[src/rtl/elevator_pkg.sv]
// Shared state encoding, direction constants and pending-mask scan helpers
// for the elevator floor controller.
package elevator_pkg;

  localparam int MAX_FLOORS  = 16;
  localparam int MAX_FLOOR_W = 4;

  typedef enum logic [1:0] {
    IDLE      = 2'd0,
    MOVE_UP   = 2'd1,
    MOVE_DOWN = 2'd2,
    DOOR      = 2'd3
  } state_t;

  localparam logic [1:0] ST_IDLE      = IDLE;
  localparam logic [1:0] ST_MOVE_UP   = MOVE_UP;
  localparam logic [1:0] ST_MOVE_DOWN = MOVE_DOWN;
  localparam logic [1:0] ST_DOOR      = DOOR;

  localparam logic DIR_UP = 1'b1;
  localparam logic DIR_DN = 1'b0;

  function automatic logic any_above(input logic [MAX_FLOORS-1:0] mask,
                                     input logic [MAX_FLOOR_W-1:0] floor);
    logic found;
    found = 1'b0;
    for (int i = 0; i < MAX_FLOORS; i++) begin
      found = found | (mask[i] & (i > int'(floor)));
    end
    return found;
  endfunction

  function automatic logic any_below(input logic [MAX_FLOORS-1:0] mask,
                                     input logic [MAX_FLOOR_W-1:0] floor);
    logic found;
    found = 1'b0;
    for (int i = 0; i < MAX_FLOORS; i++) begin
      found = found | (mask[i] & (i < int'(floor)));
    end
    return found;
  endfunction

  // Scan from the far end so the last hit is the closest floor.
  function automatic logic [MAX_FLOOR_W-1:0] nearest_above(input logic [MAX_FLOORS-1:0] mask,
                                                           input logic [MAX_FLOOR_W-1:0] floor);
    logic [MAX_FLOOR_W-1:0] near;
    near = floor;
    for (int i = MAX_FLOORS - 1; i >= 0; i--) begin
      if (mask[i] && (i > int'(floor))) near = MAX_FLOOR_W'(i);
      else near = near;
    end
    return near;
  endfunction

  function automatic logic [MAX_FLOOR_W-1:0] nearest_below(input logic [MAX_FLOORS-1:0] mask,
                                                           input logic [MAX_FLOOR_W-1:0] floor);
    logic [MAX_FLOOR_W-1:0] near;
    near = floor;
    for (int i = 0; i < MAX_FLOORS; i++) begin
      if (mask[i] && (i < int'(floor))) near = MAX_FLOOR_W'(i);
      else near = near;
    end
    return near;
  endfunction

endpackage

[src/rtl/floor_cmp.sv]
// Car-vs-target magnitude comparator. lt means the target lies below the car,
// gt means it lies above; all outputs are held low while disabled.
module floor_cmp #(
  parameter int FLOOR_W = 3
) (
  input  logic               i_en,
  input  logic [FLOOR_W-1:0] i_cur,
  input  logic [FLOOR_W-1:0] i_tgt,
  output logic               o_lt,
  output logic               o_gt,
  output logic               o_eq
);

  assign o_lt = i_en & (i_cur > i_tgt);
  assign o_gt = i_en & (i_cur < i_tgt);
  assign o_eq = i_en & (i_cur == i_tgt);

endmodule

[src/rtl/elevator_floor_ctrl.sv]
// SCAN-scheduled elevator controller: latches floor requests, times travel and
// door dwell, and compares the car position against the scheduled target.
module elevator_floor_ctrl
  import elevator_pkg::*;
#(
  parameter int NUM_FLOORS  = 8,
  parameter int FLOOR_W     = $clog2(NUM_FLOORS),
  parameter int MOVE_CYCLES = 4,
  parameter int DOOR_CYCLES = 6,
  parameter int RESET_FLOOR = 0
) (
  input  logic                  i_clk,
  input  logic                  i_rst,
  input  logic                  i_req_valid,
  input  logic [FLOOR_W-1:0]    i_req_floor,
  output logic                  o_req_err,
  output logic [FLOOR_W-1:0]    o_current_floor,
  output logic [NUM_FLOORS-1:0] o_pending,
  output logic                  o_moving_up,
  output logic                  o_moving_down,
  output logic                  o_door_open,
  output logic                  o_arrive,
  output logic                  o_target_valid,
  output logic                  o_lt,
  output logic                  o_gt,
  output logic                  o_eq
);

  localparam int MCNT_W = (MOVE_CYCLES > 1) ? $clog2(MOVE_CYCLES) : 1;
  localparam int DCNT_W = (DOOR_CYCLES > 1) ? $clog2(DOOR_CYCLES) : 1;
  localparam logic [MCNT_W-1:0] MOVE_LAST = MCNT_W'(MOVE_CYCLES - 1);
  localparam logic [DCNT_W-1:0] DOOR_LAST = DCNT_W'(DOOR_CYCLES - 1);

  logic [1:0]            r_state;
  logic [FLOOR_W-1:0]    r_current_floor;
  logic [NUM_FLOORS-1:0] r_pending;
  logic [MCNT_W-1:0]     r_move_cnt;
  logic [DCNT_W-1:0]     r_door_cnt;
  logic                  r_last_dir;
  logic                  r_arrive;
  logic                  r_req_err;

  logic                   w_req_ok;
  logic                   w_req_bad;
  logic                   w_door_hit;
  logic [NUM_FLOORS-1:0]  w_req_mask;
  logic [NUM_FLOORS-1:0]  w_set_mask;
  logic [NUM_FLOORS-1:0]  w_clear_mask;
  logic [MAX_FLOORS-1:0]  w_pend_ext;
  logic [MAX_FLOOR_W-1:0] w_cur_ext;
  logic                   w_cur_hit;
  logic                   w_above;
  logic                   w_below;
  logic [FLOOR_W-1:0]     w_next_floor;
  logic                   w_nf_hit;
  logic                   w_nf_beyond;
  logic [FLOOR_W-1:0]     w_target;
  logic                   w_cmp_en;

  logic [1:0]             w_state_nxt;
  logic [FLOOR_W-1:0]     w_floor_nxt;
  logic [MCNT_W-1:0]      w_move_cnt_nxt;
  logic [DCNT_W-1:0]      w_door_cnt_nxt;
  logic                   w_dir_nxt;
  logic                   w_arrive_nxt;

  assign w_req_ok   = i_req_valid & (int'(i_req_floor) < NUM_FLOORS);
  assign w_req_bad  = i_req_valid & ~w_req_ok;
  assign w_req_mask = w_req_ok ? (NUM_FLOORS'(1'b1) << i_req_floor) : '0;
  // A call for the floor whose door is already open only extends the dwell.
  assign w_door_hit = w_req_ok & (r_state == ST_DOOR) & (i_req_floor == r_current_floor);
  assign w_set_mask = w_door_hit ? '0 : w_req_mask;

  assign w_pend_ext = MAX_FLOORS'(r_pending);
  assign w_cur_ext  = MAX_FLOOR_W'(r_current_floor);
  assign w_cur_hit  = |(r_pending & (NUM_FLOORS'(1'b1) << r_current_floor));
  assign w_above    = any_above(w_pend_ext, w_cur_ext);
  assign w_below    = any_below(w_pend_ext, w_cur_ext);

  // Arrival floor for the move in progress and what is still wanted past it.
  always_comb begin
    if (r_state == ST_MOVE_UP) begin
      w_next_floor = r_current_floor + FLOOR_W'(1);
      w_nf_beyond  = any_above(w_pend_ext, MAX_FLOOR_W'(w_next_floor));
    end else begin
      w_next_floor = r_current_floor - FLOOR_W'(1);
      w_nf_beyond  = any_below(w_pend_ext, MAX_FLOOR_W'(w_next_floor));
    end
  end

  assign w_nf_hit = |((r_pending | w_req_mask) & (NUM_FLOORS'(1'b1) << w_next_floor));

  // SCAN target: own floor first, then nearest ahead, then nearest behind.
  always_comb begin
    if (w_cur_hit) begin
      w_target = r_current_floor;
    end else if (r_last_dir == DIR_UP) begin
      w_target = w_above ? FLOOR_W'(nearest_above(w_pend_ext, w_cur_ext))
                         : FLOOR_W'(nearest_below(w_pend_ext, w_cur_ext));
    end else begin
      w_target = w_below ? FLOOR_W'(nearest_below(w_pend_ext, w_cur_ext))
                         : FLOOR_W'(nearest_above(w_pend_ext, w_cur_ext));
    end
  end

  assign w_cmp_en = (|r_pending) & ~i_rst;

  // Next-state logic for the car FSM and its travel/dwell counters.
  always_comb begin
    w_state_nxt    = r_state;
    w_floor_nxt    = r_current_floor;
    w_move_cnt_nxt = r_move_cnt;
    w_door_cnt_nxt = r_door_cnt;
    w_dir_nxt      = r_last_dir;
    w_clear_mask   = '0;
    w_arrive_nxt   = 1'b0;
    case (r_state)
      ST_IDLE: begin
        w_move_cnt_nxt = '0;
        w_door_cnt_nxt = '0;
        if (w_cur_hit) begin
          w_state_nxt  = ST_DOOR;
          w_clear_mask = NUM_FLOORS'(1'b1) << r_current_floor;
          w_arrive_nxt = 1'b1;
        end else if (w_above && ((r_last_dir == DIR_UP) || !w_below)) begin
          w_state_nxt = ST_MOVE_UP;
          w_dir_nxt   = DIR_UP;
        end else if (w_below) begin
          w_state_nxt = ST_MOVE_DOWN;
          w_dir_nxt   = DIR_DN;
        end else begin
          w_state_nxt = ST_IDLE;
        end
      end
      ST_MOVE_UP, ST_MOVE_DOWN: begin
        if (r_move_cnt == MOVE_LAST) begin
          w_move_cnt_nxt = '0;
          w_floor_nxt    = w_next_floor;
          if (w_nf_hit) begin
            w_state_nxt    = ST_DOOR;
            w_clear_mask   = NUM_FLOORS'(1'b1) << w_next_floor;
            w_arrive_nxt   = 1'b1;
            w_door_cnt_nxt = '0;
          end else if (!w_nf_beyond) begin
            w_state_nxt = ST_IDLE;
          end else begin
            w_state_nxt = r_state;
          end
        end else begin
          w_move_cnt_nxt = r_move_cnt + MCNT_W'(1);
        end
      end
      ST_DOOR: begin
        if (w_door_hit) begin
          w_door_cnt_nxt = '0;
        end else if (r_door_cnt == DOOR_LAST) begin
          w_door_cnt_nxt = '0;
          w_state_nxt    = ST_IDLE;
        end else begin
          w_door_cnt_nxt = r_door_cnt + DCNT_W'(1);
        end
      end
      default: begin
        w_state_nxt = ST_IDLE;
      end
    endcase
  end

  // State, position, request mask and pulse registers.
  always_ff @(posedge i_clk) begin
    if (i_rst) begin
      r_state         <= ST_IDLE;
      r_current_floor <= FLOOR_W'(RESET_FLOOR);
      r_pending       <= '0;
      r_move_cnt      <= '0;
      r_door_cnt      <= '0;
      r_last_dir      <= DIR_UP;
      r_arrive        <= 1'b0;
      r_req_err       <= 1'b0;
    end else begin
      r_state         <= w_state_nxt;
      r_current_floor <= w_floor_nxt;
      r_pending       <= (r_pending | w_set_mask) & ~w_clear_mask;
      r_move_cnt      <= w_move_cnt_nxt;
      r_door_cnt      <= w_door_cnt_nxt;
      r_last_dir      <= w_dir_nxt;
      r_arrive        <= w_arrive_nxt;
      r_req_err       <= w_req_bad;
    end
  end

  floor_cmp #(
    .FLOOR_W (FLOOR_W)
  ) u_target_cmp (
    .i_en  (w_cmp_en),
    .i_cur (r_current_floor),
    .i_tgt (w_target),
    .o_lt  (o_lt),
    .o_gt  (o_gt),
    .o_eq  (o_eq)
  );

  assign o_req_err       = r_req_err;
  assign o_current_floor = r_current_floor;
  assign o_pending       = r_pending;
  assign o_moving_up     = (r_state == ST_MOVE_UP);
  assign o_moving_down   = (r_state == ST_MOVE_DOWN);
  assign o_door_open     = (r_state == ST_DOOR);
  assign o_arrive        = r_arrive;
  assign o_target_valid  = |r_pending;

endmodule

[config.mk]
export PLATFORM = ihp-sg13g2
export DESIGN_NAME = elevator_floor_ctrl
export DESIGN_NICKNAME = d
export VERILOG_FILES = /design/src/rtl/elevator_pkg.sv /design/src/rtl/floor_cmp.sv /design/src/rtl/elevator_floor_ctrl.sv
export SDC_FILE = /design/constraint.sdc
export NUM_CORES = 1
export LEC_CHECK = 0
export BUFFER_PORTS_ARGS = -buffer_cell sg13g2_buf_2
export CORE_MARGIN = 18
export CORE_UTILIZATION = 55
export CTS_CLUSTER_DIAMETER = 100
export DETAILED_ROUTE_END_ITERATION = 8
export PLACE_DENSITY = 0.78
export SYNTH_ARGS = -nofsm -noshare
export SYNTH_HDL_FRONTEND = slang
export SYNTH_HIERARCHICAL = 1
export SYNTH_SLANG_ARGS = --single-unit
export TNS_END_PERCENT = 30
[constraint.sdc]
create_clock -name i_clk -period 1.6 [get_ports i_clk]
set_input_delay 0.08 -clock i_clk [delete_from_list [all_inputs] [get_ports i_clk]]
set_output_delay 0.08 -clock i_clk [all_outputs]
set_load 0.02 [all_outputs]
==> summary.md, run 1 <==
| Metric | Value |
|---|---|
| Fin. max-slew vios | 0 |
| Port Buffers | 24 |
| Die Span X | 122.1 µm |
| WP data arrival | 2.17 ns |
| Top Family by Delay on Critical Path | buffers and inverters |
| Final hold violations | 0 |
| CTS Buf Count | 5 |
| GRT overflow | 0 |
| CTS Sinks | 20 |
| FF/Latch Area | 985.2 µm² |
| Antenna Cells | 0 |
| Worst setup EP type | flip-flop |
| Share of layout cells above drive strength 1 | 0.1647 |
| Max-fanout violation count | 0 |
| CTS clk-pin slew, worst paths | 0.05 ns |
| Failing checks | setup timing |
| Kind of critical path | reg -> reg |
| Vias/cell | 6.639 |
| Core Area | 7105 µm² |
| Status | complete, but fails checks |
| Slew HR | 0.9052 |
| Synth area leaders | dfrbpq_1 (24%), a21oi_1 (8.5%), o21ai_1 (6.7%), nand2_1 (5.5%), nor2_1 (5.5%) |
| DRC | 0 |
| Max_cap viols | 0 |
| Largest net degree at the start of global routing | 9 |
| CTS root buf | buf_4 |
| Post-synthesis sequential area ratio | 0.2405 |
| DRT Pass-1 Iters | 5 |
| Seq cells post-synth | 20 |
| Max stage delay on crit path | 0.23 ns |
| Final setup TNS | -1.763 ns |
| I/O pins | 26 |
| Global-route wire length before repair | 19080 µm |
| Worst flop-to-flop path startpoint | o_current_floor[0] |
| Min-delay src | i_rst |
| Clock tree from TritonCTS | built |
| DR vias | 3346 |
| Synth area leader | dfrbpq_1 |
| Fin crit share | 1.308 |
| FILL cells | 334 |
| Area of the multi-input gates | 2722 µm² |
| Lkg Pwr | 133.4 nW |
| Synth unique cells | 39 |
| Synth Instances | 337 |
| Initial antenna violation count | 0 |
| Maximum vdd drop | 5.819 mV |
| Vias in the first global route | 2988 |
| Layout area overhead | 35.98% |
| Clock latency on the worst-skew pair | 0.20 ns |
| Initial Util | 0.5735 |
| Total power per unit cell area | 331.2 nW/µm² |
| Worst path most repeated cell | buf_1 |
| Slowest stage cell on the critical path | dfrbpq_2 |
| Setup ws final | -0.4932 ns |
| Post-Syn Area per Cell | 12.09 µm² |
| CP Buf/Inv Count | 17 |
| CTS H-tree depth | 2 |
| Gpl congestion | 0.5193 |
| Layout net count | 509 |
| Clock Path Buffers | 2 |
| Worst Path Required | 1.67 ns |
| Final wirelength | 12900 µm |
| GR Util All Layers | 0.1147 |
| # Taps | 0 |
| Antenna viol nets, final | 0 |
| Worst-path cell chain | buf_8, inv_1, o21ai_1, a22oi_1, buf_1, buf_1, buf_1, buf_1, buf_1, buf_1, buf_1, buf_1, buf_1, buf_1, buf_1, buf_1, buf_1, buf_1, buf_1, o21ai_1, nand3_1, nand4_1, nor2b_1 |
| Critical path launch point type | flip-flop |
| Tmin final | 2.093 ns |
| Mapped Area | 4075 µm² |
| Unrepaired setup endpoints after global routing | yes |
| Final setup viols | 5 |
| # rows | 22 |
| Die span in y | 122.1 µm |
| Synthesis warning total | 4 |
| Post-detail-place hpwl | 8557 µm |
| Die Area | 14900 µm² |
| WL/cell | 25.59 µm |
| Inst Count DP | 456 |
| Min-delay worst type | in -> reg |
| Fin cells | 504 |
| Skew final | 0.007824 ns |
| Worst-margin pin slew | 0.2377 ns |
| Top-area cell type share of the netlist area | 0.2405 |
| Worst Path Max Fanout | 5 |
| Fmax | 477.7 MHz |
| Crit path launch | o_current_floor[0] |
| DR iter-0 viols | 380 |
-- cells in the final DEF (no fill, tap or decap), types with 3 or more instances in the layout --
cell type,count
dfrbpq_1,17
nand4_1,8
nor4_1,7
mux2_1,4
nand2b_2,3
o21ai_1,30
nor2_2,4
buf_2,39
and4_1,3
inv_1,22
tiehi,20
buf_4,8
nor2_1,29
nand2_1,30
a21oi_1,36
a21o_1,6
a22oi_1,11
nand2b_1,7
and2_1,9
dfrbpq_2,3
nor2b_2,4
buf_1,114
nand3_1,12
nor3_1,13
xnor2_1,8
or2_1,6
buf_8,10
nor2b_1,11
a221oi_1,8
mux4_1,3
-- flip-flops by register name (all words and copies together), names as in the netlist --
signal,count
o_arrive,1
o_current_floor,3
o_pending,8
r_door_cnt,3
r_last_dir,1
r_move_cnt,2
r_state,2
-- cells by family (layout without fill, tap and decap cells) --
logic type,after synthesis,in the layout,synth area share
flip-flops,20,20,0.2405
multiplexers,8,8,0.05076
other,2,21,0.003562
AO/OA/AOI/OAI,93,93,0.2279
XOR/XNOR,9,9,0.03206
buffers and inverters,48,196,0.09796
AND/OR/NAND/NOR,157,157,0.3473
-- worst paths after layout --
kind / endpoint / slack [ns] / cells past startpoint
hold / removal: r_move_cnt[0] / 0.04 / 2
setup / recovery: r_state[1] / -0.49 / 23
setup reg to reg: r_state[1] / -0.49 / 23
hold reg to reg: r_move_cnt[1] / 0.34 / 2
-- power breakdown --
group          switching (mW)  total (mW)  internal (mW)
clock network           0.136       0.273          0.136
logic                   0.464       0.787          0.322
registers              0.0307       0.775          0.745
total                   0.632        1.83           1.20
-- Yosys cell counts --
| cell | number |
|---|---|
| a21oi_1 | 38 |
| nand2_1 | 31 |
| nor2_1 | 31 |
| o21ai_1 | 30 |
| inv_1 | 22 |
| dfrbpq_1 | 20 |
| nor2b_1 | 13 |
| nor3_1 | 13 |
| buf_1 | 12 |
| nand3_1 | 12 |
| a22oi_1 | 11 |
| and2_1 | 9 |
| a221oi_1 | 8 |
| nand4_1 | 8 |
| nor4_1 | 8 |
| xnor2_1 | 8 |
| nand2b_1 | 7 |
| a21o_1 | 6 |
| buf_2 | 6 |
| or2_1 | 6 |
| buf_8 | 4 |
| mux2_1 | 4 |
| and4_1 | 3 |
| mux4_1 | 3 |
| nand2b_2 | 3 |
| and3_1 | 2 |
| inv_4 | 2 |
| nand3b_1 | 2 |
| nor2_2 | 2 |
| nor2b_2 | 2 |
| or2_2 | 2 |
| or4_1 | 2 |
| buf_4 | 1 |
| inv_2 | 1 |
| mux2_2 | 1 |
| nand2_2 | 1 |
| tiehi | 1 |
| tielo | 1 |
| xor2_1 | 1 |
-- routing by layer --
metal | vias to the layer above | share of wire | routed length [µm] | track usage
Metal5 | - | 0.0071 | 92 | 0
Metal4 | 12 | 0.14 | 1850 | 0.01536
Metal3 | 312 | 0.38 | 4944 | 0.1591
Metal2 | 1512 | 0.47 | 6010 | 0.3034
Metal1 | 1510 | - | - | -
-- cell type report --
cell class                 instances  share of cell area
clock buffer                       8             0.01703
inverter                          25             0.02685
multi-input combinational        267              0.4912
sequential                        20              0.1778
tie                               21             0.02750
timing repair buffer             163              0.2597
-- metrics by stage --
| step | total power [mW] | instance area (µm²) | util | setup slack (ns) | hold WS, ns |
|---|---|---|---|---|---|
| after CTS | 1.773 | 5362 | 0.7546 | -0.3614 | 0.03272 |
| after floorplan | 1.281 | 4235 | - | -0.09741 | 0.1407 |
| after global placement | 1.456 | 4973 | 0.6999 | -0.08859 | 0.2409 |
| after global routing | 1.930 | 5541 | 0.7799 | -0.6003 | 0.02286 |
| final | 1.835 | 5541 | 0.7799 | -0.4932 | 0.04250 |
| after detailed placement | 1.472 | 4973 | 0.6999 | -0.1618 | 0.2439 |
-- timing repair --
| action | in CTS | in global routing |
|---|---|---|
| gates resized for setup | 8 | 24 |
| setup endpoints to repair | 6 | 17 |
| hold buffers | 0 | 0 |
| gates cloned | 0 | 0 |
| pin swaps | 12 | 23 |
| setup buffers | 33 | 9 |
Power figures use the tool's default switching activity.
==> run 2, diff against run 1 <==
- CORE_ASPECT_RATIO: unset -> 0.9
- MAX_ROUTING_LAYER: unset -> Metal4
==> run 2 against run 1 <==
Effect of this change:
- the flow still finishes with violations (setup timing)
- core utilization shrank 4.4 points
- clock power shrank 7.3%
- critical path depth shrank 11
- via count shrank 12%
- worst setup slack gained 0.14 ns
- largest cell class unchanged
==> summary.md, run 2 (synthesis gave the netlist of run 1 again) <==
| Metric | Value |
|---|---|
| Status | complete, but fails checks |
| Failing checks | setup timing |
| Worst setup EP type | primary output |
| Vias in the first global route | 2833 (-5.2%) |
| Min-delay worst type | in -> reg |
| DR iter-0 viols | 266 (-30%) |
| Initial Util | 0.5689 (-0.004649) |
| Layout net count | 474 (-6.9%) |
| Global-route wire length before repair | 16620 µm (-13%) |
| Worst Path Max Fanout | 7 (+2) |
| # rows | 21 (-4.5%) |
| Slew HR | 0.9158 (+0.01063) |
| Final setup viols | 3 (-2) |
| CTS clk-pin slew, worst paths | 0.04 ns (about the same) |
| CTS root buf | buf_4 |
| DR vias | 2944 (-12%) |
| Max_cap viols | 0 (unchanged) |
| Port Buffers | 24 (unchanged) |
| Antenna viol nets, final | 0 (unchanged) |
| Core Area | 7163 µm² (+0.82%) |
| I/O pins | 26 (unchanged) |
| Final setup TNS | -0.9741 ns (+0.7890 ns) |
| Total power per unit cell area | 329.8 nW/µm² (-0.42%) |
| # Taps | 0 (unchanged) |
| Clock Path Buffers | 2 (unchanged) |
| Post-detail-place hpwl | 8193 µm (-4.3%) |
| Unrepaired setup endpoints after global routing | yes |
| Core Util, Final | 0.7356 (-0.04431) |
| Fin crit share | 1.221 (-0.08705) |
| Worst slack at placement | -0.1317 ns (+0.03018 ns) |
| Max-fanout violation count | 0 (unchanged) |
| Final hold violations | 0 (unchanged) |
| Worst-margin pin slew | 0.2110 ns (-0.02666 ns) |
| GR Util All Layers | 0.1339 (+0.01917) |
| GRT overflow | 0 (unchanged) |
| Tmin final | 1.954 ns (-0.1393 ns) |
| Clock tree from TritonCTS | built |
| Gpl congestion | 0.6064 (+17%) |
| Fin cells | 469 (-6.9%) |
| Commonest non-fill, non-tap cell in the layout | buf_1 |
| Critical path launch point type | flip-flop |
| Maximum vdd drop | 4.918 mV (-15%) |
| Setup ws final | -0.3539 ns (+0.1393 ns) |
| Die span in y | 117.7 µm (-3.6%) |
| Fin. max-slew vios | 0 (unchanged) |
| Lkg Pwr | 148.7 nW (+11%) |
| Most frequent cells in the layout | buf_1 (80), a21oi_1 (36), buf_2 (36) |
| Skew final | 0.001751 ns (-0.006073 ns) |
| CTS H-tree depth | 2 (unchanged) |
| Layout area overhead | 29.30% |
| Die Span X | 126.7 µm (+3.8%) |
| Clock latency on the worst-skew pair | 0.19 ns (about the same) |
| Total Power | 1.738 mW (-5.3%) |
| Kind of critical path | reg -> out |
| Vias/cell | 6.277 (-5.4%) |
| Final wirelength | 10330 µm (-20%) |
| Inst Count DP | 455 (-0.22%) |
| Fmax | 511.8 MHz (+7.1%) |
| CTS Sinks | 20 (unchanged) |
| Largest register FFs | 8 (unchanged) |
| Share of layout cells above drive strength 1 | 0.1706 (+0.005893) |
| Antenna Cells | 0 (unchanged) |
| Largest net degree at the start of global routing | 9 (unchanged) |
| DRT Pass-1 Iters | 4 (-1) |
| Worst Path Required | 1.52 ns (-0.15 ns) |
| CTS Buf Count | 5 (unchanged) |
| Die Area | 14910 µm² (about the same) |
| WL/cell | 22.02 µm (-14%) |
| DRC | 0 (unchanged) |
| Initial antenna violation count | 0 (unchanged) |
| WP data arrival | 1.87 ns (-0.30 ns) |
==> run 2: final cells by class <==
cell class	count	area [µm²]
Clock buffer	8	94.35
Fill cell	358	1894
Inverter	25	148.8
Multi-Input combinational cell	267	2700
Sequential cell	20	988.8
Tie cell	21	152.4
Timing Repair Buffer	128	1185
==> run 2: where the power goes <==
| group | switching [mW] | internal (mW) |
|---|---|---|
| Combinational | 0.414 | 0.292 |
| Clock | 0.117 | 0.136 |
| Sequential | 0.0306 | 0.748 |
==> run 2: critical path, stage by stage, from the launching register on <==
cell      delay [ns]
dfrbpq_2        0.24
buf_8           0.10
a22oi_1         0.11
and4_1          0.21
nor2_2          0.04
a21oi_2         0.10
mux2_1          0.18
mux2_1          0.13
nand2b_2        0.05
a21oi_2         0.06
a221oi_1        0.18
and3_2          0.19
buf_8           0.08
==> run 2: metal layers <==
| metal | wire length [µm] | GRT usage |
|---|---|---|
| Metal5 | 0 | - |
| Metal4 | 912 | 0.004765 |
| Metal3 | 4505 | 0.1493 |
| Metal2 | 4910 | 0.2427 |
==> run 2: path summary, 6_finish.rpt <==
| check | from | endpoint | depth (start not counted) | slack (ns) |
|---|---|---|---|---|
| setup / recovery | o_current_floor[2] | o_lt | 12 | -0.35 |
| hold / removal | i_rst | r_move_cnt[0] | 2 | 0.04 |
| setup reg to reg | o_current_floor[0] | r_state[1] | 10 | 0.06 |
| hold reg to reg | r_door_cnt[1] | r_door_cnt[1] | 2 | 0.33 |
==> run 2: what timing repair did <==
action | in CTS | in global routing
pin swaps | 5 | 9
hold buffers | 0 | 0
setup endpoints to repair | 7 | 16
setup buffers | 2 | 4
gates resized for setup | 9 | 22
==> run 2: stage by stage <==
stage               cell area [µm²]  hold slack, ns
floorplan                      4235          0.1407
global placement               4979          0.2303
detailed placement             4979          0.2362
CTS                            5135         0.03533
global route                   5269         0.03767
finish                         5269         0.03940
==> run 3, diff against run 2 <==
- CELL_PAD_IN_SITES_DETAIL_PLACEMENT: unset -> 1
- CELL_PAD_IN_SITES_GLOBAL_PLACEMENT: unset -> 1
- CORE_UTILIZATION: 55 -> 42
- PLACE_DENSITY: 0.78 -> unset
- PLACE_DENSITY_LB_ADDON: unset -> 0.1
==> run 3 against run 2 <==
Effect of this change:
- the run still ends with setup timing unresolved
- non-clock buffer count increased by 40
- cell area increased by 5.9%
- worst setup slack got worse by 0.20 ns
- hold slack improved by 0.0034 ns
- combinational power increased by 11%
- via count increased by 8.3%
- critical path type unchanged
==> summary.md, run 3 (synthesis gave the netlist of run 1 again) <==
| Metric | Value |
|---|---|
| Status | complete, but fails checks |
| Failing checks | setup timing |
| Fin. max-slew vios | 0 (unchanged) |
| Skew final | 0.003979 ns (+0.002229 ns) |
| Worst Path Required | 1.52 ns (about the same) |
| Clock power share | 0.144 (-0.002) |
| Die span in y | 129.4 µm (+10%) |
| Min-delay src | i_rst |
| Tmin final | 2.157 ns (+0.2031 ns) |
| Kind of critical path | reg -> out |
| Internal cell power | 1.198 mW (+1.8%) |
| Final wirelength | 13980 µm (+35%) |
| Post-detail-place hpwl | 10080 µm (+23%) |
| CTS root buf | buf_4 |
| Busiest layer in global routing | Metal2 |
| GR Util All Layers | 0.1432 (+0.009382) |
| GRT overflow | 0 (unchanged) |
| DP Area | 4995 µm² (+0.33%) |
| CTS H-tree depth | 2 (unchanged) |
| Largest register FFs | 8 (unchanged) |
| CTS Sinks | 20 (unchanged) |
| # rows | 24 (+14%) |
| Lkg Pwr | 201.7 nW (+36%) |
| Hold slack final | 0.04284 ns (+0.003438 ns) |
| Core Area | 9362 µm² (+31%) |
| DRC | 0 (unchanged) |
| DR iter-0 viols | 242 (-9.0%) |
| Metal3 Resource Use GR | 0.1438 (-0.005520) |
| Max stage delay on crit path | 0.24 ns (about the same) |
| Port Buffers | 24 (unchanged) |
| Gpl congestion | 0.5928 (-2.2%) |
| Vias/cell | 6.261 (-0.25%) |
| Max_cap viols | 0 (unchanged) |
| Clock latency on the worst-skew pair | 0.19 ns (about the same) |
| Crit path launch | o_current_floor[1] |
| Share of layout cells above drive strength 1 | 0.1965 (+0.02589) |
| Commonest non-fill, non-tap cell in the layout | buf_1 |
| Antenna viol nets, final | 0 (unchanged) |
| Worst slack at placement | -0.1712 ns (-0.03956 ns) |
| Worst setup EP type | primary output |
| Min-delay worst type | in -> reg |
| Seq pwr share | 0.427 (-0.021) |
| WP data arrival | 2.08 ns (+0.21 ns) |
| Final hold violations | 0 (unchanged) |
| Antenna Cells | 0 (unchanged) |
| Comb power frac | 0.430 (+0.024) |
| Maximum vdd drop | 3.768 mV (-23%) |
| I/O pins | 26 (unchanged) |
| Worst flop-to-flop path startpoint | o_current_floor[1] |
| Global-route wire length before repair | 20310 µm (+22%) |
| Clock Path Buffers | 2 (unchanged) |
| Vias in the first global route | 3061 (+8.0%) |
| Worst Path Max Fanout | 6 (-1) |
| Cts hold-fix bufs | 0 (unchanged) |
| Clock tree from TritonCTS | built |
| Final setup viols | 5 (+2) |
| Die Span X | 139.8 µm (+10%) |
| Initial antenna violation count | 0 (unchanged) |
| # Taps | 0 (unchanged) |
| Most frequent cells in the layout | buf_1 (106), buf_2 (54), a21oi_1 (35) |
| Core Util, Final | 0.5957 (-0.1398) |
| WL/cell | 27.46 µm (+25%) |
| Largest net degree at the start of global routing | 9 (unchanged) |
| DRT Pass-1 Iters | 5 (+1) |
| Die Area | 18100 µm² (+21%) |
| Sw frac | 0.3415 (+0.01848) |
| CTS Buf Count | 5 (unchanged) |
| DR vias | 3187 (+8.3%) |
| Initial Util | 0.4353 (-0.1336) |
| Total power per unit cell area | 326.1 nW/µm² (-1.1%) |
| Fin crit share | 1.348 (+0.1269) |
| Final setup TNS | -2.088 ns (-1.114 ns) |
| Setup ws final | -0.5570 ns (-0.2031 ns) |
| Layout area overhead | 36.87% |
| Layout net count | 514 (+8.4%) |
| Fmax | 463.6 MHz (-9.4%) |
| Critical path launch point type | flip-flop |
| Switching pwr | 0.6212 mW (+11%) |
| Worst-path cell chain | buf_8, nand2b_1, o21ai_1, nand3b_1, nor2_2, a21oi_2, buf_1, nor4_2, nor2_2, buf_1, nor2b_1, a21oi_1, nand4_1, and3_2, buf_8 |
| Worst-margin pin slew | 0.2556 ns (+0.04462 ns) |
| Slew HR | 0.8981 (-0.01780) |
| Slowest stage cell on the critical path | dfrbpq_2 |
| Metal4 Usage GRT | 0.006494 (+0.001729) |
| Max-fanout violation count | 0 (unchanged) |
| Design Area, Final | 5577 µm² (+5.9%) |
| Metal2 Track Usage GR | 0.2792 (+0.03653) |
| CTS clk-pin slew, worst paths | 0.04 ns (about the same) |
| Unrepaired setup endpoints after global routing | yes |
==> run 3: cell types whose count changed in the layout (fill, tap and decap cells not counted), sizes merged <==
cell	change
buf	+40
==> run 3: power by group through the flow <==
stage / combinational (mW) / sequential [mW] / clock, mW
floorplan: 0.492 / 0.789 / 0
global placement: 0.682 / 0.782 / 0
detailed placement: 0.707 / 0.784 / 0
CTS: 0.729 / 0.775 / 0.268
global route: 0.860 / 0.781 / 0.293
finish: 0.781 / 0.776 / 0.261
==> run 3: final cells by class <==
type,instances,area (µm²)
Sequential cell,20,987.0
Tie cell,21,152.4
Inverter,25,150.6
Timing Repair Buffer,168,1461
Clock buffer,8,94.35
Fill cell,746,3785
Multi-Input combinational cell,267,2732
==> run 3: worst paths after layout <==
kind | endpoint | slack (ns) | cells past startpoint
hold / removal | r_move_cnt[0] | 0.04 | 2
setup reg to reg | r_state[1] | -0.48 | 22
setup / recovery | o_lt | -0.56 | 15
hold reg to reg | r_door_cnt[0] | 0.34 | 2
==> run 3: timing repair <==
action / CTS / global route
pin swaps: 9 / 21
setup endpoints to repair: 12 / 19
setup buffers: 24 / 16
hold endpoints to repair: 0 / 0
gates resized for setup: 18 / 30
gates cloned: 0 / 0
==> run 3: per-layer routing <==
layer	vias to the layer above	wire length, µm	part of all wire
Metal1	1524	-	-
Metal2	1484	7036	0.50
Metal3	179	5618	0.40
Metal4	0	1323	0.095
Metal5	-	0	0
==> run 3: per-stage QoR <==
stage | cells | power, mW
2_1_floorplan | 356 | 1.281
3_3_place_gp | 461 | 1.464
3_5_place_dp | 461 | 1.491
4_1_cts | 493 | 1.773
5_1_grt | 509 | 1.934
6_report | 509 | 1.819
==> run 3: critical path: cells and delay by family (launching register included) <==
family,cells,cell delay (ns)
AOI/OAI and AO/OA,3,0.29
and+or+nand+nor,8,1.00
DFF,1,0.24
buffers and inverters,4,0.35
